This design was run with modified .lib files in place of the original ASAP7 PDK's. Gate delays, capacitances and power were changed (see the excerpt below), so these are not the results of the original ASAP7. The PDK's .lef, .gds and wire RC files are unchanged.

`config.mk`:
```
export PLATFORM = asap7
export DESIGN_NAME = switch_debounce
export DESIGN_NICKNAME = d
export VERILOG_FILES = /design/src/rtl/switch_debounce.sv
export SDC_FILE = /design/constraint.sdc
export NUM_CORES = 1
export LEC_CHECK = 0
export BUFFER_PORTS_ARGS = -buffer_cell BUFx4_ASAP7_75t_R
export CORE_MARGIN = 1
export CORE_UTILIZATION = 63
export CORNER = TC
export DETAILED_ROUTE_END_ITERATION = 10
export GPL_ROUTABILITY_DRIVEN = 0
export PLACE_DENSITY = 0.86
export SLEW_MARGIN = 40
export SYNTH_ARGS = -nofsm -noshare
export SYNTH_HDL_FRONTEND = slang
export SYNTH_SLANG_ARGS = --single-unit
export TC_NLDM_LIB_FILES = /design/modified/asap7sc7p5t_AO_RVT_TT_nldm_211120.lib /design/modified/asap7sc7p5t_INVBUF_RVT_TT_nldm_220122.lib /design/modified/asap7sc7p5t_OA_RVT_TT_nldm_211120.lib /design/modified/asap7sc7p5t_SIMPLE_RVT_TT_nldm_211120.lib /design/modified/asap7sc7p5t_SEQ_RVT_TT_nldm_220123.lib
```
`constraint.sdc`:
```
# times in ps, capacitances in fF
create_clock -name clk -period 380 [get_ports clk]
set_input_delay 0 -clock clk [delete_from_list [all_inputs] [get_ports clk]]
set_output_delay 0 -clock clk [all_outputs]
set_load 0.5 [all_outputs]
```
`src/rtl/switch_debounce.sv`:
```
// Per-bit switch debouncer: two-flop synchronizer, shared sample prescaler, and a per-bit
// counter of consecutive differing samples. Produces registered rise/fall pulses.
module switch_debounce #(
    parameter int unsigned WIDTH        = 8,
    parameter int unsigned TICK_DIV     = 10000,
    parameter int unsigned STABLE_TICKS = 4
) (
    input  logic             clk,
    input  logic             rst_n,
    input  logic             ena,
    input  logic [WIDTH-1:0] sw_in,
    output logic [WIDTH-1:0] sw_out,
    output logic [WIDTH-1:0] rise,
    output logic [WIDTH-1:0] fall,
    output logic             tick
);

    localparam int unsigned PW = (TICK_DIV > 1) ? $clog2(TICK_DIV) : 1;
    localparam int unsigned CW = $clog2(STABLE_TICKS + 1);
    localparam logic [PW-1:0] PresMax = PW'(TICK_DIV - 1);

    logic [WIDTH-1:0]         sync1_q, sync2_q;
    logic [PW-1:0]            presc_q, presc_d;
    logic [WIDTH-1:0][CW-1:0] cnt_q, cnt_d;
    logic [WIDTH-1:0]         out_q, out_d;
    logic [WIDTH-1:0]         rise_q, rise_d;
    logic [WIDTH-1:0]         fall_q, fall_d;
    logic                     tick_w;

    assign tick_w = ena && (presc_q == PresMax);

    always_comb begin
        presc_d = presc_q;
        if (ena) begin
            presc_d = (presc_q == PresMax) ? '0 : presc_q + PW'(1);
        end
    end

    always_comb begin
        cnt_d  = cnt_q;
        out_d  = out_q;
        rise_d = '0;
        fall_d = '0;
        if (tick_w) begin
            for (int unsigned i = 0; i < WIDTH; i++) begin
                if (sync2_q[i] == out_q[i]) begin
                    // An agreeing sample cancels any pending change.
                    cnt_d[i] = '0;
                end else if (32'(cnt_q[i]) + 32'd1 >= STABLE_TICKS) begin
                    cnt_d[i]  = '0;
                    out_d[i]  = sync2_q[i];
                    rise_d[i] = sync2_q[i];
                    fall_d[i] = ~sync2_q[i];
                end else begin
                    cnt_d[i] = cnt_q[i] + CW'(1);
                end
            end
        end
    end

    always_ff @(posedge clk or negedge rst_n) begin
        if (!rst_n) begin
            sync1_q <= '0;
            sync2_q <= '0;
            presc_q <= '0;
            cnt_q   <= '0;
            out_q   <= '0;
            rise_q  <= '0;
            fall_q  <= '0;
        end else begin
            sync1_q <= sw_in;
            sync2_q <= sync1_q;
            presc_q <= presc_d;
            cnt_q   <= cnt_d;
            out_q   <= out_d;
            rise_q  <= rise_d;
            fall_q  <= fall_d;
        end
    end

    assign sw_out = out_q;
    assign rise   = rise_q;
    assign fall   = fall_q;
    assign tick   = tick_w;

endmodule

```
`asap7_excerpts/config.mk`:
```
# From asap7/config.mk (excerpt)
# A value set with ?= is a default, which the design's own settings replace.
export DONT_USE_CELLS          = *x1p*_ASAP7* *xp*_ASAP7*
export DONT_USE_CELLS          += SDF* ICG*
export IO_PLACER_H             ?= M4
export IO_PLACER_V             ?= M5
export PLACE_DENSITY ?= 0.60
export MIN_ROUTING_LAYER       ?= M2
export MIN_CLK_ROUTING_LAYER   ?= M4
export MAX_ROUTING_LAYER       ?= M7
```
`asap7_excerpts/tech.lef`:
```
# From asap7/lef/asap7_tech_1x_201209.lef (excerpt)
LAYER M1
  TYPE ROUTING ;
  DIRECTION VERTICAL ;
  PITCH 0.036 ;
  WIDTH 0.018 ;
END M1
LAYER M2
  TYPE ROUTING ;
  DIRECTION HORIZONTAL ;
  WIDTH 0.018 ;
  PITCH 0.045 0.036 ;
END M2
LAYER M3
  TYPE ROUTING ;
  DIRECTION VERTICAL ;
  PITCH 0.036 ;
  WIDTH 0.018 ;
END M3
LAYER M4
  TYPE ROUTING ;
  DIRECTION HORIZONTAL ;
  PITCH 0.048 ;
  WIDTH 0.024 ;
END M4
LAYER M5
  TYPE ROUTING ;
  DIRECTION VERTICAL ;
  PITCH 0.048 ;
  WIDTH 0.024 ;
END M5
LAYER M6
  TYPE ROUTING ;
  DIRECTION HORIZONTAL ;
  PITCH 0.064 ;
  WIDTH 0.032 ;
END M6
LAYER M7
  TYPE ROUTING ;
  DIRECTION VERTICAL ;
  PITCH 0.064 ;
  WIDTH 0.032 ;
  TYPE ROUTING ;
  DIRECTION VERTICAL ;
END M7
# From asap7/lef/asap7sc7p5t_28_R_1x_220121a.lef (excerpt)
SITE asap7sc7p5t
  CLASS CORE ;
  SIZE 0.054 BY 0.270 ;
END asap7sc7p5t
```
`asap7_excerpts/setRC.tcl`:
```
# From asap7/setRC.tcl (excerpt)
# kohm/um and fF/um, for estimates until the routed wires are extracted.
set_layer_rc -layer M2 -resistance 4.62311E-02 -capacitance 1.84542E-01
set_layer_rc -layer M3 -resistance 3.63251E-02 -capacitance 1.53955E-01
set_layer_rc -layer M4 -resistance 2.03083E-02 -capacitance 1.89434E-01
set_layer_rc -layer M5 -resistance 1.93005E-02 -capacitance 1.71593E-01
set_layer_rc -layer M6 -resistance 1.18619E-02 -capacitance 1.76146E-01
set_layer_rc -layer M7 -resistance 1.25311E-02 -capacitance 1.47030E-01
set_wire_rc -signal -resistance 3.23151E-02 -capacitance 1.73323E-01
set_wire_rc -clock -resistance 5.13971E-02 -capacitance 1.44549E-01
```
`asap7_excerpts/modified/cells.lib`:
```
/* modified .lib (not the original values) */
/* Excerpt of the modified library that the flow read. It holds, for a selection of cell families,
   the type with the most instances after synthesis (run 1). It also covers part of the worst setup
   path after layout (run 1). Some of that path's arcs have their delay table, with only the index
   points near the path's slews and loads. Further tables are examples, with their first few index
   points only. Units and nominal conditions, the same in each file, are given once. Everything else
   is left out. */
/* /design/modified/asap7sc7p5t_AO_RVT_TT_nldm_211120.lib (modified) */
library (asap7sc7p5t_AO_RVT_TT_nldm_211120) {
  delay_model : table_lookup;
  capacitive_load_unit (1,ff);
  leakage_power_unit : "1pW";
  time_unit : "1ps";
  voltage_unit : "1V";
  nom_voltage : 0.7;
  lu_table_template (delay_template_7x7_x1) {
    variable_1 : input_net_transition;
    variable_2 : total_output_net_capacitance;
  }
  cell (AO21x1_ASAP7_75t_R) {
    area : 0.08748;
    leakage_power () {
      value : 188.066;
    }
    pin (Y) {
      direction : output;
      function : "(A1 * A2) + (B)";
      timing () {
        related_pin : "A1";
        timing_sense : positive_unate;
        timing_type : combinational;
        cell_rise (delay_template_7x7_x1) {
          index_1 ("5, 10, 20");
          index_2 ("0.72, 1.44, 2.88");
          values ( \
            "18.0065, 21.5407, 27.9627", \
            "19.203, 22.7355, 29.1516", \
            "21.4007, 24.937, 31.3662" \
          );
        }
      }
    }
    pin (A1) {
      direction : input;
      capacitance : 0.550465;
    }
    pin (A2) {
      direction : input;
      capacitance : 0.56432;
    }
    pin (B) {
      direction : input;
      capacitance : 0.56503;
    }
  }
}
/* /design/modified/asap7sc7p5t_INVBUF_RVT_TT_nldm_220122.lib (modified) */
library (asap7sc7p5t_INVBUF_RVT_TT_nldm_211120) {
  lu_table_template (delay_template_7x7_x1) {
    variable_1 : input_net_transition;
    variable_2 : total_output_net_capacitance;
  }
  power_lut_template (power_template_7x7_x1) {
    variable_1 : input_transition_time;
    variable_2 : total_output_net_capacitance;
  }
  cell (BUFx3_ASAP7_75t_R) {
    area : 0.08748;
    leakage_power () {
      value : 378.577;
    }
    pin (Y) {
      direction : output;
      function : "A";
    }
    pin (A) {
      direction : input;
      capacitance : 0.52256;
    }
  }
  cell (BUFx4_ASAP7_75t_R) {
    area : 0.10206;
    pin (Y) {
      direction : output;
      function : "A";
      timing () {
        related_pin : "A";
        timing_sense : positive_unate;
        timing_type : combinational;
        cell_rise (delay_template_7x7_x1) {
          index_1 ("10, 20");
          index_2 ("2.88, 5.76");
          values ( \
            "17.5321, 20.2871", \
            "19.9942, 22.6219" \
          );
        }
      }
    }
    pin (A) {
      direction : input;
      capacitance : 0.447163;
    }
  }
  cell (INVx1_ASAP7_75t_R) {
    area : 0.04374;
    leakage_power () {
      value : 97.7133;
    }
    pin (Y) {
      direction : output;
      function : "!A";
      internal_power () {
        related_pin : "A";
        rise_power (power_template_7x7_x1) {
          index_1 ("5, 10, 20");
          index_2 ("0.72, 1.44");
          values ( \
            "0.227347, 0.233296", \
            "0.217363, 0.222975", \
            "0.213863, 0.21741" \
          );
        }
      }
    }
    pin (A) {
      direction : input;
      capacitance : 0.607529;
    }
  }
  cell (INVx8_ASAP7_75t_R) {
    area : 0.1458;
    pin (Y) {
      direction : output;
      function : "!A";
      timing () {
        related_pin : "A";
        timing_sense : negative_unate;
        timing_type : combinational;
        cell_rise (delay_template_7x7_x1) {
          index_1 ("40, 80");
          index_2 ("5.76, 11.52, 23.04");
          values ( \
            "13.5837, 18.1911, 25.2094", \
            "18.1655, 24.5292, 34.3827" \
          );
        }
      }
    }
    pin (A) {
      direction : input;
      capacitance : 4.51836;
    }
  }
}
/* /design/modified/asap7sc7p5t_OA_RVT_TT_nldm_211120.lib (modified) */
library (asap7sc7p5t_OA_RVT_TT_nldm_211120) {
  lu_table_template (delay_template_7x7_x1) {
    variable_1 : input_net_transition;
    variable_2 : total_output_net_capacitance;
  }
  cell (OAI21x1_ASAP7_75t_R) {
    area : 0.11664;
    leakage_power () {
      value : 280.17;
    }
    pin (Y) {
      direction : output;
      function : "(!A1 * !A2) + (!B)";
      timing () {
        related_pin : "A1";
        timing_sense : negative_unate;
        timing_type : combinational;
        cell_rise (delay_template_7x7_x1) {
          index_1 ("5, 10");
          index_2 ("0.72, 1.44");
          values ( \
            "10.0217, 12.786", \
            "11.4931, 14.2852" \
          );
        }
      }
    }
    pin (A1) {
      direction : input;
      capacitance : 0.901044;
    }
    pin (A2) {
      direction : input;
      capacitance : 0.771523;
    }
    pin (B) {
      direction : input;
      capacitance : 1.01306;
    }
  }
}
/* /design/modified/asap7sc7p5t_SIMPLE_RVT_TT_nldm_211120.lib (modified) */
library (asap7sc7p5t_SIMPLE_RVT_TT_nldm_211120) {
  lu_table_template (delay_template_7x7_x1) {
    variable_1 : input_net_transition;
    variable_2 : total_output_net_capacitance;
  }
  power_lut_template (power_template_7x7_x1) {
    variable_1 : input_transition_time;
    variable_2 : total_output_net_capacitance;
  }
  cell (AND4x1_ASAP7_75t_R) {
    area : 0.10206;
    leakage_power () {
      value : 123.451;
    }
    pin (Y) {
      direction : output;
      function : "(A * B * C * D)";
      timing () {
        related_pin : "A";
        timing_sense : positive_unate;
        timing_type : combinational;
        cell_rise (delay_template_7x7_x1) {
          index_1 ("5, 10, 20");
          index_2 ("0.72, 1.44, 2.88");
          values ( \
            "25.8879, 29.9427, 36.8044", \
            "26.9974, 31.087, 37.8981", \
            "29.5661, 33.6166, 40.455" \
          );
        }
      }
      internal_power () {
        related_pin : "D";
        rise_power (power_template_7x7_x1) {
          index_1 ("5, 10, 20");
          index_2 ("0.72, 1.44");
          values ( \
            "0.167362, 0.173288", \
            "0.162075, 0.167835", \
            "0.155011, 0.160514" \
          );
        }
      }
    }
    pin (A) {
      direction : input;
      capacitance : 0.457857;
    }
    pin (B) {
      direction : input;
      capacitance : 0.425441;
    }
    pin (C) {
      direction : input;
      capacitance : 0.422964;
    }
    pin (D) {
      direction : input;
      capacitance : 0.43719;
    }
  }
  cell (NAND2x1_ASAP7_75t_R) {
    area : 0.08748;
    leakage_power () {
      value : 87.5861;
    }
    pin (Y) {
      direction : output;
      function : "(!A) + (!B)";
      timing () {
        related_pin : "A";
        timing_sense : negative_unate;
        timing_type : combinational;
        cell_rise (delay_template_7x7_x1) {
          index_1 ("5, 10");
          index_2 ("0.72, 1.44");
          values ( \
            "6.12249, 7.87137", \
            "7.13457, 8.94086" \
          );
        }
      }
    }
    pin (A) {
      direction : input;
      capacitance : 0.831754;
    }
    pin (B) {
      direction : input;
      capacitance : 0.831878;
    }
  }
  cell (NOR2x1_ASAP7_75t_R) {
    area : 0.08748;
    leakage_power () {
      value : 150.996;
    }
    pin (Y) {
      direction : output;
      function : "(!A * !B)";
      timing () {
        related_pin : "A";
        timing_sense : negative_unate;
        timing_type : combinational;
        cell_rise (delay_template_7x7_x1) {
          index_1 ("5, 10, 20");
          index_2 ("0.72, 1.44");
          values ( \
            "6.7422, 8.78036", \
            "7.83449, 9.88874", \
            "9.56874, 11.8546" \
          );
        }
      }
    }
    pin (A) {
      direction : input;
      capacitance : 0.851156;
    }
    pin (B) {
      direction : input;
      capacitance : 0.864603;
    }
  }
  cell (OR3x1_ASAP7_75t_R) {
    area : 0.08748;
    pin (Y) {
      direction : output;
      function : "(A) + (B) + (C)";
      timing () {
        related_pin : "A";
        timing_sense : positive_unate;
        timing_type : combinational;
        cell_fall (delay_template_7x7_x1) {
          index_1 ("40, 80, 160, 320");
          index_2 ("5.76, 11.52");
          values ( \
            "58.3585, 78.6894", \
            "67.6957, 88.1928", \
            "80.3974, 101.31", \
            "99.9951, 120.682" \
          );
        }
      }
    }
    pin (A) {
      direction : input;
      capacitance : 0.461377;
    }
    pin (B) {
      direction : input;
      capacitance : 0.431388;
    }
    pin (C) {
      direction : input;
      capacitance : 0.431611;
    }
  }
  cell (OR4x1_ASAP7_75t_R) {
    area : 0.10206;
    pin (Y) {
      direction : output;
      function : "(A) + (B) + (C) + (D)";
      timing () {
        related_pin : "D";
        timing_sense : positive_unate;
        timing_type : combinational;
        cell_fall (delay_template_7x7_x1) {
          index_1 ("5, 10, 20");
          index_2 ("5.76, 11.52");
          values ( \
            "61.8957, 82.7959", \
            "62.9566, 83.8449", \
            "64.9468, 85.8388" \
          );
        }
      }
    }
    pin (A) {
      direction : input;
      capacitance : 0.465016;
    }
    pin (B) {
      direction : input;
      capacitance : 0.430447;
    }
    pin (C) {
      direction : input;
      capacitance : 0.427266;
    }
    pin (D) {
      direction : input;
      capacitance : 0.442441;
    }
  }
  cell (OR5x1_ASAP7_75t_R) {
    area : 0.11664;
    leakage_power () {
      value : 91.4183;
    }
    pin (Y) {
      direction : output;
      function : "(A) + (B) + (C) + (D) + (E)";
    }
    pin (A) {
      direction : input;
      capacitance : 0.402996;
    }
    pin (B) {
      direction : input;
      capacitance : 0.36634;
    }
    pin (C) {
      direction : input;
      capacitance : 0.365045;
    }
    pin (D) {
      direction : input;
      capacitance : 0.365536;
    }
    pin (E) {
      direction : input;
      capacitance : 0.394636;
    }
  }
  cell (TIEHIx1_ASAP7_75t_R) {
    area : 0.04374;
    leakage_power () {
      value : 1.19249;
    }
    pin (H) {
      direction : output;
      function : "1";
    }
  }
  cell (XOR2x2_ASAP7_75t_R) {
    area : 0.16038;
    leakage_power () {
      value : 490.555;
    }
    pin (Y) {
      direction : output;
      function : "(A * !B) + (!A * B)";
      timing () {
        related_pin : "A";
        timing_sense : positive_unate;
        timing_type : combinational;
        when : "!B";
        cell_rise (delay_template_7x7_x1) {
          index_1 ("5, 10");
          index_2 ("1.44, 2.88, 5.76");
          values ( \
            "16.1261, 18.861, 23.5482", \
            "16.9706, 19.7037, 24.3908" \
          );
        }
      }
    }
    pin (A) {
      direction : input;
      capacitance : 0.626169;
    }
    pin (B) {
      direction : input;
      capacitance : 0.660981;
    }
  }
}
/* /design/modified/asap7sc7p5t_SEQ_RVT_TT_nldm_220123.lib (modified) */
library (asap7sc7p5t_SEQ_RVT_TT_nldm_220123) {
  lu_table_template (delay_template_7x7) {
    variable_1 : input_net_transition;
    variable_2 : total_output_net_capacitance;
  }
  power_lut_template (passive_power_template_7x1) {
    variable_1 : input_transition_time;
  }
  cell (DFFASRHQNx1_ASAP7_75t_R) {
    area : 0.37908;
    leakage_power () {
      value : 366.465;
    }
    pin (QN) {
      direction : output;
      function : "IQN";
      timing () {
        related_pin : "CLK";
        timing_sense : non_unate;
        timing_type : rising_edge;
        cell_fall (delay_template_7x7) {
          index_1 ("20, 40");
          index_2 ("1.44, 2.88, 5.76, 11.52");
          values ( \
            "37.9301, 43.3837, 51.4426, 64.4154", \
            "41.3291, 46.7843, 54.8456, 67.8276" \
          );
        }
      }
    }
    pin (CLK) {
      direction : input;
      capacitance : 0.425867;
      internal_power () {
        when : "(!D * !RESETN * !SETN * !QN)";
        rise_power (passive_power_template_7x1) {
          index_1 ("5, 10");
          values ( \
            "0.419212, 0.41465" \
          );
        }
      }
    }
    pin (D) {
      direction : input;
      capacitance : 0.516745;
    }
    pin (RESETN) {
      direction : input;
      capacitance : 0.680607;
    }
    pin (SETN) {
      direction : input;
      capacitance : 0.993094;
    }
    ff (IQN,IQNN) {
      clear : "!SETN";
      clocked_on : "CLK";
      next_state : "!D";
      preset : "!RESETN";
    }
  }
}
```
(results with the modified .lib)
The excerpt's cells in the synthesized netlist (run 1).
Cells by type: DFFASRHQNx1 (count 70, total area 26.536 µm²); INVx1 (count 64, total area 2.799 µm²); AND4x1 (count 20, total area 2.041 µm²); OR5x1 (count 15, total area 1.750 µm²); NOR2x1 (count 12, total area 1.050 µm²); XOR2x2 (count 10, total area 1.604 µm²); AO21x1 (count 10, total area 0.875 µm²); NAND2x1 (count 9, total area 0.787 µm²); BUFx3 (count 8, total area 0.700 µm²); OAI21x1 (count 7, total area 0.816 µm²); OR4x1 (count 7, total area 0.714 µm²); OR3x1 (count 7, total area 0.612 µm²); INVx8 (count 1, total area 0.146 µm²); TIEHIx1 (count 1, total area 0.044 µm²); other types (12) (count 73, total area 7.757 µm²); total (count 314, total area 48.231 µm²).

Worst setup path after layout (run 1), arc by arc. Loads are pin plus wire capacitance. Wire resistance can move a delay away from a plain table lookup.

Path kind: register to output. Launch clock arrival: 40.8 ps.

Arc by arc: DFFASRHQNx1 (timing arc CLK to QN, edges rise to fall, wire delay to the input 0.0 ps, input transition 23.5 ps, fanout 7, output load 4.71 fF, cell delay 48.9 ps, arrival at the output 89.7 ps); OR2x2 (timing arc B to Y, edges fall to fall, wire delay to the input 0.4 ps, input transition 31.9 ps, fanout 1, output load 0.51 fF, cell delay 30.3 ps, arrival at the output 120.3 ps); OR4x1 (timing arc D to Y, edges fall to fall, wire delay to the input 0.0 ps, input transition 9.1 ps, fanout 16, output load 10.11 fF, cell delay 77.9 ps, arrival at the output 198.3 ps); OR3x1 (timing arc A to Y, edges fall to fall, wire delay to the input 0.7 ps, input transition 85.3 ps, fanout 4, output load 7.67 fF, cell delay 74.9 ps, arrival at the output 273.9 ps); INVx8 (timing arc A to Y, edges fall to rise, wire delay to the input 0.8 ps, input transition 65.4 ps, fanout 7, output load 4.46 fF, cell delay 15.0 ps, arrival at the output 289.7 ps); BUFx4 (timing arc A to Y, edges rise to rise, wire delay to the input 0.5 ps, input transition 17.6 ps, fanout 1, output load 0.68 fF, cell delay 17.4 ps, arrival at the output 307.6 ps).

Data arrival time: 307.6 ps. Required time: 380.0 ps. Path slack: 72.4 ps.

(results with the modified .lib)
==> results of run 1 <==
-- critical path, delay by kind of cell, from the launching register on --
family                 cells  cell delay (ps)
buffers and inverters      2               32
DFF                        1               49
and+or+nand+nor            3              183
-- worst max-delay path by stage --
stage                         end        from  slack (ps)
after CTS                    tick  presc_q[8]          76
after floorplan           rise[2]  presc_q[8]         153
after global routing         tick  presc_q[8]          65
after global placement    rise[2]  presc_q[8]          99
after detailed placement  rise[3]  presc_q[8]          96
final                        tick  presc_q[8]          72
-- cell type report --
class | instances | area, µm²
Fill cell | 327 | 15.18
Tap cell | 64 | 1.866
Tie cell | 70 | 3.062
Clock buffer | 10 | 0.7727
Inverter | 65 | 2.945
Sequential cell | 70 | 26.54
Timing Repair Buffer | 75 | 6.984
Clock inverter | 6 | 0.4228
Multi-Input combinational cell | 163 | 17.35
-- cell usage after synthesis --
| cell | number | area (µm²) |
|---|---|---|
| DFFASRHQNx1 | 70 | 26.54 |
| OR2x2 | 3 | 0.2624 |
| BUFx2 | 5 | 0.3645 |
| OA21x2 | 5 | 0.5103 |
| AND4x1 | 20 | 2.041 |
| AOI21x1 | 7 | 0.8165 |
| AO221x1 | 3 | 0.4374 |
| XNOR2x2 | 5 | 0.8019 |
| NOR2x1 | 12 | 1.050 |
| AO21x1 | 10 | 0.8748 |
| XOR2x2 | 10 | 1.604 |
| OR4x1 | 7 | 0.7144 |
| OAI21x1 | 7 | 0.8165 |
| AND5x1 | 12 | 1.400 |
| OR3x1 | 7 | 0.6124 |
| TIEHIx1 | 1 | 0.04374 |
| NAND2x1 | 9 | 0.7873 |
| INVx1 | 64 | 2.799 |
| OR5x1 | 15 | 1.750 |
| BUFx6f | 2 | 0.2916 |
| AND2x2 | 12 | 1.050 |
| INVx8 | 1 | 0.1458 |
| BUFx3 | 8 | 0.6998 |
| AND3x1 | 17 | 1.487 |
| OA31x2 | 1 | 0.2187 |
| AO32x1 | 1 | 0.1166 |
-- where the power goes --
part	internal, mW	total [mW]	switching (mW)
sequential	0.293	0.322	0.0287
clock	0.0470	0.121	0.0738
combinational	0.0654	0.108	0.0428
-- routing by layer --
layer  vias up  global-route usage
M7           -                   0
M6           0                   0
M5           0             0.03205
M4          40             0.02977
M3         266              0.2041
M2        1798              0.2001
M1        1276                   -
-- cell families (layout without fill, tap and decap cells) --
group / after synthesis / count (layout) / share of synthesized area
XOR/XNOR: 15 / 15 / 0.04988
AO/OA/AOI/OAI: 34 / 34 / 0.07860
other: 1 / 70 / 0.0009069
buffers and inverters: 80 / 156 / 0.08918
flip-flops: 70 / 70 / 0.5502
AND/OR/NAND/NOR: 114 / 114 / 0.2313
-- state kept, by name, summed over array words and instances, names as in the netlist --
signal	cells
rise	8
sync2_q	8
sw_out	8
sync1_q	8
presc_q	14
fall	8
cnt_q	16
-- through the flow --
step,std cells,util,hold WS [ps]
after floorplan,383,-,-12.70
after global placement,467,0.7366,9.162
after detailed placement,467,0.7366,9.211
after CTS,519,0.7875,6.047
after global routing,523,0.7979,3.340
final,523,0.7979,6.614
-- timing repair --
item | CTS | global route
setup endpoints to repair | 0 | 0
hold endpoints to repair | 79 | 13
hold buffers | 36 | 2
==> results by group, run 1 <==
Detailed routing
  – DR WL M3: 440 µm
  – DR vias: 3380
  – DRC violation total after the first TritonRoute iteration: 120
  – Drt pass-1 iters: 4
  – DR top layer: M5
  – DRT Wirelength: 842 µm
  – Routed vias/inst: 6.463
  – Antenna Violating Nets Remaining: 0
  – DRC violations left: 0
  – M2 Routed Length: 261 µm
  – M4 wire len: 108 µm
  – Routed length per instance: 1.610 µm

Timing
  – Tightest Pin Transition: 138.4 ps
  – Worst rel slew slack: 0.5674
  – RSZ-0062 raised after global routing: false
  – Maximum clock rate: 3251 MHz
  – Final hold viol count: 0
  – Sum of negative setup slack: 0 ps
  – Post-layout min period: 307.6 ps
  – Setup ws final: 72.38 ps
  – Clk_skew: 4.057 ps
  – Setup violations, final: 0
  – Max Slew Vio Count: 0
  – Final Cycle Share: 0.8095

Placement
  – Port bufs: 35
  – Dpl cell area: 55.33 µm²
  – DP Worst Slack: 95.52 ps
  – Final HPWL DP: 551.4 µm

Global routing
  – Vias in the first global route: 3113
  – GRT Resource Usage Total: 0.09511
  – Pin count of the biggest net entering global routing: 71
  – First-pass GRT wire length: 1386 µm
  – Global route total overflow: 0

Pwr
  – Power density cells: 9195 nW/µm²
  – Leak Pwr: 66.91 nW
  – Worst IR drop on VDD: 3.091 mV
  – Power Total: 0.5511 mW

Clocking
  – Worst skew pair latency: 41 ps
  – Root buffer cell: BUFx2
  – Htree depth: 3
  – Inserted Clock Buffers: 9
  – Buffer count from post-CTS setup fixing: 0
  – Clk buf depth: 2
  – Clk slew on worst S/H paths: 23 ps
  – CTS tree: done
  – CTS sink count: 70
  – Post-cts resize count: 0

Yosys
  – Yosys warns: 1
  – Mapped Avg Cell Area: 0.1536 µm²
  – Post-synthesis sequential area ratio: 0.5502
  – Library cells used by synthesis: 26
  – Post-Syn Area: 48.23 µm²
  – Yosys reg bits: 70
  – Post-Syn Instances: 314

Hold path
  – Hold_sp: ena
  – Hold Crit Class: primary input to flop
  – Worst Hold Depth: 4
  – Hold path endpoint: presc_q[0]

Worst setup path
  – Crit. End Element: output pin
  – Worst R2R Path Depth: 5
  – Required @ worst endpoint: 380 ps
  – Worst setup SP type: flop
  – Critical path type: flop to output pin
  – Crit-path max cell delay: 78 ps
  – Critical Path AT: 308 ps
  – CP max-delay cell: OR4x1
  – Reg-to-reg endpoint: rise[7]
  – Worst R2R Setup Slack: 86 ps
  – CP max FO: 16
  – Critical path, cell by cell: OR2x2 > OR4x1 > OR3x1 > INVx8 > BUFx4
  – Reg2Reg Launch Point: presc_q[8]

Final layout
  – Final Net Count: 465
  – Number of diodes: 0
  – Synthesis-to-layout area growth: 24.27%
  – Post-route cell area: 59.94 µm²
  – Most frequent cells in the layout: 70 x DFFASRHQNx1, 70 x TIEHIx1, 64 x INVx1
  – Share of layout cells above drive strength 1: 0.2789

Floorplan
  – Die Y: 10.75 µm
  – Initial Util: 0.6421
  – Die ar.: 115.5 µm²
  – # IOs: 36
  – Width of the die: 10.75 µm
  – Core box area: 75.12 µm²
  – FP Rows: 32

Flow run
  – Max Cap Viol: 0

Run status
  – Status: finished, final reports clean
(Power assumes the default switching activity.)
==> run 2, diff against run 1 <==
--- a/config.mk
+++ b/config.mk
@@ -7,11 +7,11 @@
 export LEC_CHECK = 0
 export BUFFER_PORTS_ARGS = -buffer_cell BUFx4_ASAP7_75t_R
 export CORE_MARGIN = 1
-export CORE_UTILIZATION = 63
+export CORE_UTILIZATION = 59
 export CORNER = TC
 export DETAILED_ROUTE_END_ITERATION = 10
 export GPL_ROUTABILITY_DRIVEN = 0
-export PLACE_DENSITY = 0.86
+export PLACE_DENSITY = 0.81
 export SLEW_MARGIN = 40
 export SYNTH_ARGS = -nofsm -noshare
 export SYNTH_HDL_FRONTEND = slang
==> constraint.sdc (replaced) <==
# times in ps, capacitances in fF
create_clock -name clk -period 300 [get_ports clk]
set_input_delay 0 -clock clk [delete_from_list [all_inputs] [get_ports clk]]
set_output_delay 0 -clock clk [all_outputs]
set_load 0.5 [all_outputs]
(results with the modified .lib)
==> run 2 against run 1 <==
Net effect:
- critical path depth stayed put
- flip-flop and latch count unchanged
- combinational power is 26% higher
- global-route usage fell by 0.16 points
- register-to-register slack lost 33 ps
- clock power up 26%
- sequential power up 27%
- utilization fell by 5.0 points
- largest power group unchanged
==> results by group, run 2 (synthesized netlist as in run 1, its figures left out) <==
Run status
  – Status: finished, final reports clean (unchanged)

Clocking
  – Clk buf depth: 2 (unchanged)
  – CTS tree: done (unchanged)
  – CTS sink count: 70 (unchanged)
  – Post-cts resize count: 0 (unchanged)
  – Root buffer cell: BUFx2 (unchanged)
  – Clk slew on worst S/H paths: 20 ps (was 23 ps)
  – Htree depth: 3 (unchanged)
  – Inserted Clock Buffers: 9 (unchanged)
  – Worst skew pair latency: 40 ps (was 41 ps)

Detailed routing
  – Routed vias/inst: 6.525 (was 6.463)
  – DRC violation total after the first TritonRoute iteration: 114 (was 120)
  – Drt pass-1 iters: 4 (unchanged)
  – DR vias: 3445 (was 3380)
  – DRC violations left: 0 (unchanged)
  – DR WL M3: 480 µm (was 440 µm)
  – DR top layer: M5 (unchanged)
  – M2 Routed Length: 286 µm (was 261 µm)
  – M4 wire len: 99 µm (was 108 µm)
  – DRT Wirelength: 893 µm (was 842 µm)
  – Antenna Violating Nets Remaining: 0 (unchanged)
  – Routed length per instance: 1.691 µm (was 1.610 µm)

Final layout
  – Largest regs: cnt_q (16), presc_q (14) (unchanged)
  – Synthesis-to-layout area growth: 23.91% (was 24.27%)
  – Post-route cell area: 59.76 µm² (was 59.94 µm²)
  – Number of diodes: 0 (unchanged)
  – Final Net Count: 468 (was 465)
  – Share of layout cells above drive strength 1: 0.2835 (was 0.2789)
  – Biggest register: cnt_q (unchanged)
  – Final core occ: 0.7483 (was 0.7979)
  – Layout Cells excl Fill: 528 (was 523)
  – Max reg flops: 16 (unchanged)
  – Most frequent cells in the layout: 70 x DFFASRHQNx1, 70 x TIEHIx1, 64 x INVx1 (unchanged)

Timing
  – Post-layout min period: 259.5 ps
  – Maximum clock rate: 3853 MHz
  – Max Slew Vio Count: 0 (unchanged)
  – Final hold viol count: 0 (unchanged)
  – Setup violations, final: 0 (unchanged)
  – RSZ-0062 raised after global routing: false (unchanged)
  – Worst rel slew slack: 0.5676 (was 0.5674)
  – Final Cycle Share: 0.8651
  – Sum of negative setup slack: 0 ps (unchanged)
  – Setup ws final: 40.48 ps (was 72.38 ps)
  – Tightest Pin Transition: 138.4 ps (about the same)
  – Clk_skew: 3.865 ps (was 4.057 ps)
  – Hold_ws: 4.436 ps (was 6.614 ps)

Placement
  – Port bufs: 35 (unchanged)
  – DP Worst Slack: 58.25 ps (was 95.52 ps)
  – Final HPWL DP: 587.7 µm (was 551.4 µm)
  – Dpl cell area: 55.65 µm² (was 55.33 µm²)
  – DP Cell Count: 472 (was 467)

Pwr
  – P_int: 0.5218 mW (was 0.4057 mW)
  – Power Total: 0.6978 mW (was 0.5511 mW)
  – Leak Pwr: 66.29 nW (was 66.91 nW)
  – Seq pwr share: 0.587 (was 0.584)
  – Switching Share: 0.2521 (was 0.2637)
  – Power density cells: 11680 nW/µm² (was 9195 nW/µm²)
  – Worst IR drop on VDD: 3.641 mV (was 3.091 mV)
  – Comb power frac: 0.194 (was 0.196)
  – NetSw: 0.1759 mW (was 0.1453 mW)
  – Clock share of power: 0.218 (was 0.219)

Floorplan
  – FP Rows: 33 (was 32)
  – Width of the die: 11.04 µm (was 10.75 µm)
  – Die ar.: 121.9 µm² (was 115.5 µm²)
  – Die Y: 11.04 µm (was 10.75 µm)
  – # IOs: 36 (unchanged)
  – Core box area: 79.87 µm² (was 75.12 µm²)
  – Initial Util: 0.6039 (was 0.6421)

Global routing
  – Pin count of the biggest net entering global routing: 47 (was 71)
  – Global route total overflow: 0 (unchanged)
  – First-pass GRT wire length: 1467 µm (was 1386 µm)
  – Vias in the first global route: 3226 (was 3113)
  – GRT Resource Usage Total: 0.09349 (was 0.09511)

Worst setup path
  – Required @ worst endpoint: 300 ps (was 380 ps)
  – Critical Path AT: 260 ps (was 308 ps)
  – Critical path type: flop to output pin (unchanged)
  – Worst setup SP type: flop (unchanged)
  – Crit. End Element: output pin (unchanged)
  – CP max FO: 7 (was 16)
  – Worst R2R Path Depth: 5 (unchanged)

Flow run
  – Max Cap Viol: 0 (unchanged)

Hold path
  – Hold Crit Class: primary input to async pin (was primary input to flop)
[run 2: cell count changes in the layout (fill, tap and decap cells not counted), sizes merged]
cell	change
BUF	+8
INV	-5
[run 2: what timing repair did]
action	in CTS	in global routing
hold endpoints to repair	79	1
hold buffers	39	1
setup buffers	0	0
[run 2: worst paths after layout]
check,end,startpoint,slack [ps]
max,tick,presc_q[1],40
min,presc_q[4],rst_n,4
max reg2reg,cnt_q[19],presc_q[1],53
min reg2reg,sync2_q[3],sync1_q[3],27
max in group asynchronous,sync2_q[4],rst_n,217
min in group clk,presc_q[0],ena,9
[run 2: metal layers]
metal  GRT usage  vias up
M2        0.2002     1863
M1             -     1282
M6             0        0
M3        0.2027      261
M5       0.03072        0
M7             0        -
M4       0.02300       39
[run 2: cell type report]
type / count / area, µm²
Clock buffer: 15 / 1.137
Clock inverter: 1 / 0.05832
Fill cell: 380 / 20.11
Inverter: 65 / 2.945
Multi-Input combinational cell: 163 / 17.35
Sequential cell: 70 / 26.54
Tap cell: 66 / 1.925
Tie cell: 70 / 3.062
Timing Repair Buffer: 78 / 6.751
[run 2: critical path, cell delays in order (launching register included)]
cell,delay [ps]
DFFASRHQNx1,44
OR2x2,31
OR3x1,46
OR3x1,65
INVx8,14
BUFx4,17
[run 2: power groups by stage]
stage               clock, mW  combinational, mW  sequential (mW)
floorplan                   0              0.114            0.409
global placement            0              0.121            0.417
detailed placement          0              0.123            0.418
CTS                     0.153              0.133            0.409
global route            0.162              0.141            0.412
finish                  0.152              0.136            0.410
==> run 3, diff against run 2 <==
--- a/config.mk
+++ b/config.mk
@@ -5,13 +5,13 @@
 export SDC_FILE = /design/constraint.sdc
 export NUM_CORES = 1
 export LEC_CHECK = 0
-export BUFFER_PORTS_ARGS = -buffer_cell BUFx4_ASAP7_75t_R
 export CORE_MARGIN = 1
-export CORE_UTILIZATION = 59
+export CORE_UTILIZATION = 62
 export CORNER = TC
 export DETAILED_ROUTE_END_ITERATION = 10
+export DONT_BUFFER_PORTS = 1
 export GPL_ROUTABILITY_DRIVEN = 0
-export PLACE_DENSITY = 0.81
+export PLACE_DENSITY = 0.8
 export SLEW_MARGIN = 40
 export SYNTH_ARGS = -nofsm -noshare
 export SYNTH_HDL_FRONTEND = slang
==> constraint.sdc (replaced) <==
# times in ps, capacitances in fF
create_clock -name clk -period 300 [get_ports clk]
set_input_delay 15 -clock clk [delete_from_list [all_inputs] [get_ports clk]]
set_output_delay 15 -clock clk [all_outputs]
set_load 0.5 [all_outputs]
(results with the modified .lib)
==> run 3 against run 2 <==
Net effect:
- sequential share of layout area rose by 2.4 points
- largest cell class unchanged
- final area fell by 5.2%
- clock power fell by 4%
- via count fell by 6.1%
==> results by group, run 3 (synthesized netlist as in run 1, its figures left out) <==
Final layout
  – Share of layout cells above drive strength 1: 0.2266 (was 0.2835)
  – Final Net Count: 434 (was 468)
  – # fillers: 373 (was 380)
  – Final core occ: 0.7494 (was 0.7483)
  – Largest regs: cnt_q (16), presc_q (14) (unchanged)
  – Biggest register: cnt_q (unchanged)
  – Synthesis-to-layout area growth: 17.44% (was 23.91%)
  – Number of diodes: 0 (unchanged)
  – Most frequent cells in the layout: 70 x DFFASRHQNx1, 70 x TIEHIx1, 64 x INVx1 (unchanged)
  – Max reg flops: 16 (unchanged)

Clocking
  – Post-cts resize count: 0 (unchanged)
  – Inserted Clock Buffers: 9 (unchanged)
  – Clk buf depth: 2 (unchanged)
  – Root buffer cell: BUFx2 (unchanged)
  – Worst skew pair latency: 42 ps (was 40 ps)
  – Clk slew on worst S/H paths: 24 ps (was 20 ps)
  – CTS tree: done (unchanged)
  – Htree depth: 3 (unchanged)
  – CTS sink count: 70 (unchanged)

Timing
  – Maximum clock rate: 3821 MHz (was 3853 MHz)
  – Max Slew Vio Count: 0 (unchanged)
  – Tightest Pin Transition: 118.1 ps (was 138.4 ps)
  – Setup violations, final: 0 (unchanged)
  – Final Cycle Share: 0.8723 (was 0.8651)
  – Post-layout min period: 261.7 ps (was 259.5 ps)
  – Clk_skew: 3.917 ps (was 3.865 ps)
  – Hold_ws: 2.915 ps (was 4.436 ps)
  – RSZ-0062 raised after global routing: false (unchanged)
  – Worst rel slew slack: 0.6310 (was 0.5676)
  – Final hold viol count: 0 (unchanged)
  – Sum of negative setup slack: 0 ps (unchanged)

Worst setup path
  – Crit-path max cell delay: 65 ps (about the same)
  – Crit. End Element: output pin (unchanged)
  – Critical path type: flop to output pin (unchanged)
  – Reg2Reg Launch Point: presc_q[1] (unchanged)
  – Worst setup SP type: flop (unchanged)
  – CP max FO: 7 (unchanged)
  – Critical path, cell by cell: OR2x2 > OR3x1 > OR3x1 > INVx8 (was OR2x2 > OR3x1 > OR3x1 > INVx8 > BUFx4)
  – Required @ worst endpoint: 285 ps (was 300 ps)
  – Critical Path AT: 247 ps (was 260 ps)
  – Reg-to-reg endpoint: rise[2] (was cnt_q[19])
  – Crit path top cell by count: OR3x1 (unchanged)
  – CP Capture Point: tick (unchanged)
  – Worst R2R Setup Slack: 51 ps (was 53 ps)
  – Worst R2R Path Depth: 5 (unchanged)
  – CP max-delay cell: OR3x1 (unchanged)
  – Worst Setup SP: presc_q[1] (unchanged)

Floorplan
  – FP Rows: 32 (was 33)
  – Width of the die: 10.82 µm (was 11.04 µm)
  – Initial Util: 0.6381 (was 0.6039)
  – Core box area: 75.58 µm² (was 79.87 µm²)
  – Die Y: 10.82 µm (was 11.04 µm)
  – Die ar.: 117.1 µm² (was 121.9 µm²)
  – # IOs: 36 (unchanged)

Detailed routing
  – DRC violations left: 0 (unchanged)
  – Routed length per instance: 1.689 µm (was 1.691 µm)
  – Drt pass-1 iters: 3 (was 4)
  – DR WL M3: 433 µm (was 480 µm)
  – Antenna Violating Nets Remaining: 0 (unchanged)
  – DRC violation total after the first TritonRoute iteration: 131 (was 114)
  – M4 wire len: 97 µm (was 99 µm)
  – M2 Routed Length: 273 µm (was 286 µm)
  – Routed vias/inst: 6.577 (was 6.525)
  – DR vias: 3236 (was 3445)
  – DRT Wirelength: 831 µm (was 893 µm)

Pwr
  – Power density cells: 12170 nW/µm² (was 11680 nW/µm²)
  – Worst IR drop on VDD: 3.213 mV (was 3.641 mV)
  – Leak Pwr: 55.01 nW (was 66.29 nW)

Placement
  – Final HPWL DP: 560.5 µm (was 587.7 µm)
  – Port bufs: 0 (was 35)

Run status
  – Status: finished, final reports clean (unchanged)

Global routing
  – Pin count of the biggest net entering global routing: 71 (was 47)
  – GRT Resource Usage Total: 0.09390 (was 0.09349)
  – First-pass GRT wire length: 1378 µm (was 1467 µm)
  – Vias in the first global route: 2979 (was 3226)
  – Global route total overflow: 0 (unchanged)

Hold path
  – Hold Crit Class: primary input to flop (was primary input to async pin)

Flow run
  – Max Cap Viol: 0 (unchanged)
==> run 3: metal layers <==
metal  global-route usage  share of wire
M5                0.02185          0.032
M7                      0              0
M6                      0              0
M3                 0.1946           0.52
M2                 0.2088           0.33
M4                0.03458           0.12
==> run 3: worst min path at each step <==
stage                      from          to  slack [ps]  depth (start not counted)
after floorplan           rst_n    cnt_q[0]           2                          0
after global placement    rst_n  presc_q[7]           5                          0
after detailed placement  rst_n  presc_q[7]           4                          0
after CTS                   ena  presc_q[0]           2                          3
after global routing        ena  presc_q[1]           2                          3
final                       ena  presc_q[1]           3                          3
==> run 3: stage by stage <==
stage | setup slack (ps) | instance area [µm²] | power, mW | std cells
after floorplan | 73.10 | 51.25 | 0.5235 | 383
after global placement | 59.06 | 52.02 | 0.5284 | 435
after detailed placement | 55.93 | 52.02 | 0.5304 | 435
after CTS | 40.16 | 55.71 | 0.6844 | 486
after global routing | 30.90 | 56.64 | 0.7061 | 492
final | 38.30 | 56.64 | 0.6891 | 492
==> run 3: worst max-delay path: cells and delay by family (launching register included) <==
family	cells	cell delay, ps
buffers and inverters	1	15
DFF	1	44
and+or+nand+nor	3	143
==> run 3: final cells by class <==
| type | count | area [µm²] | area share |
|---|---|---|---|
| multi-input cells | 163 | 17.35 | 0.3063 |
| inverters | 65 | 2.945 | 0.05199 |
| clock buffers | 9 | 0.6561 | 0.01158 |
| repair buffers | 44 | 3.747 | 0.06615 |
| tie cells | 70 | 3.062 | 0.05405 |
| well taps | 64 | 1.866 | 0.03295 |
| flip-flops and latches | 70 | 26.54 | 0.4685 |
| clock inverters | 7 | 0.4811 | 0.008494 |
==> run 3: power by group <==
part	leakage (nW)	switching, mW	total, mW	internal [mW]
sequential	14.8	0.0360	0.408	0.372
clock	2.06	0.0928	0.146	0.0531
combinational	38.2	0.0533	0.135	0.0821
==> run 3: what timing repair did <==
item                                    CTS  global route
endpoints found under the setup margin    0             0
endpoints found under the hold margin    79            23
hold buffers                             35             4
setup buffers                             0             0
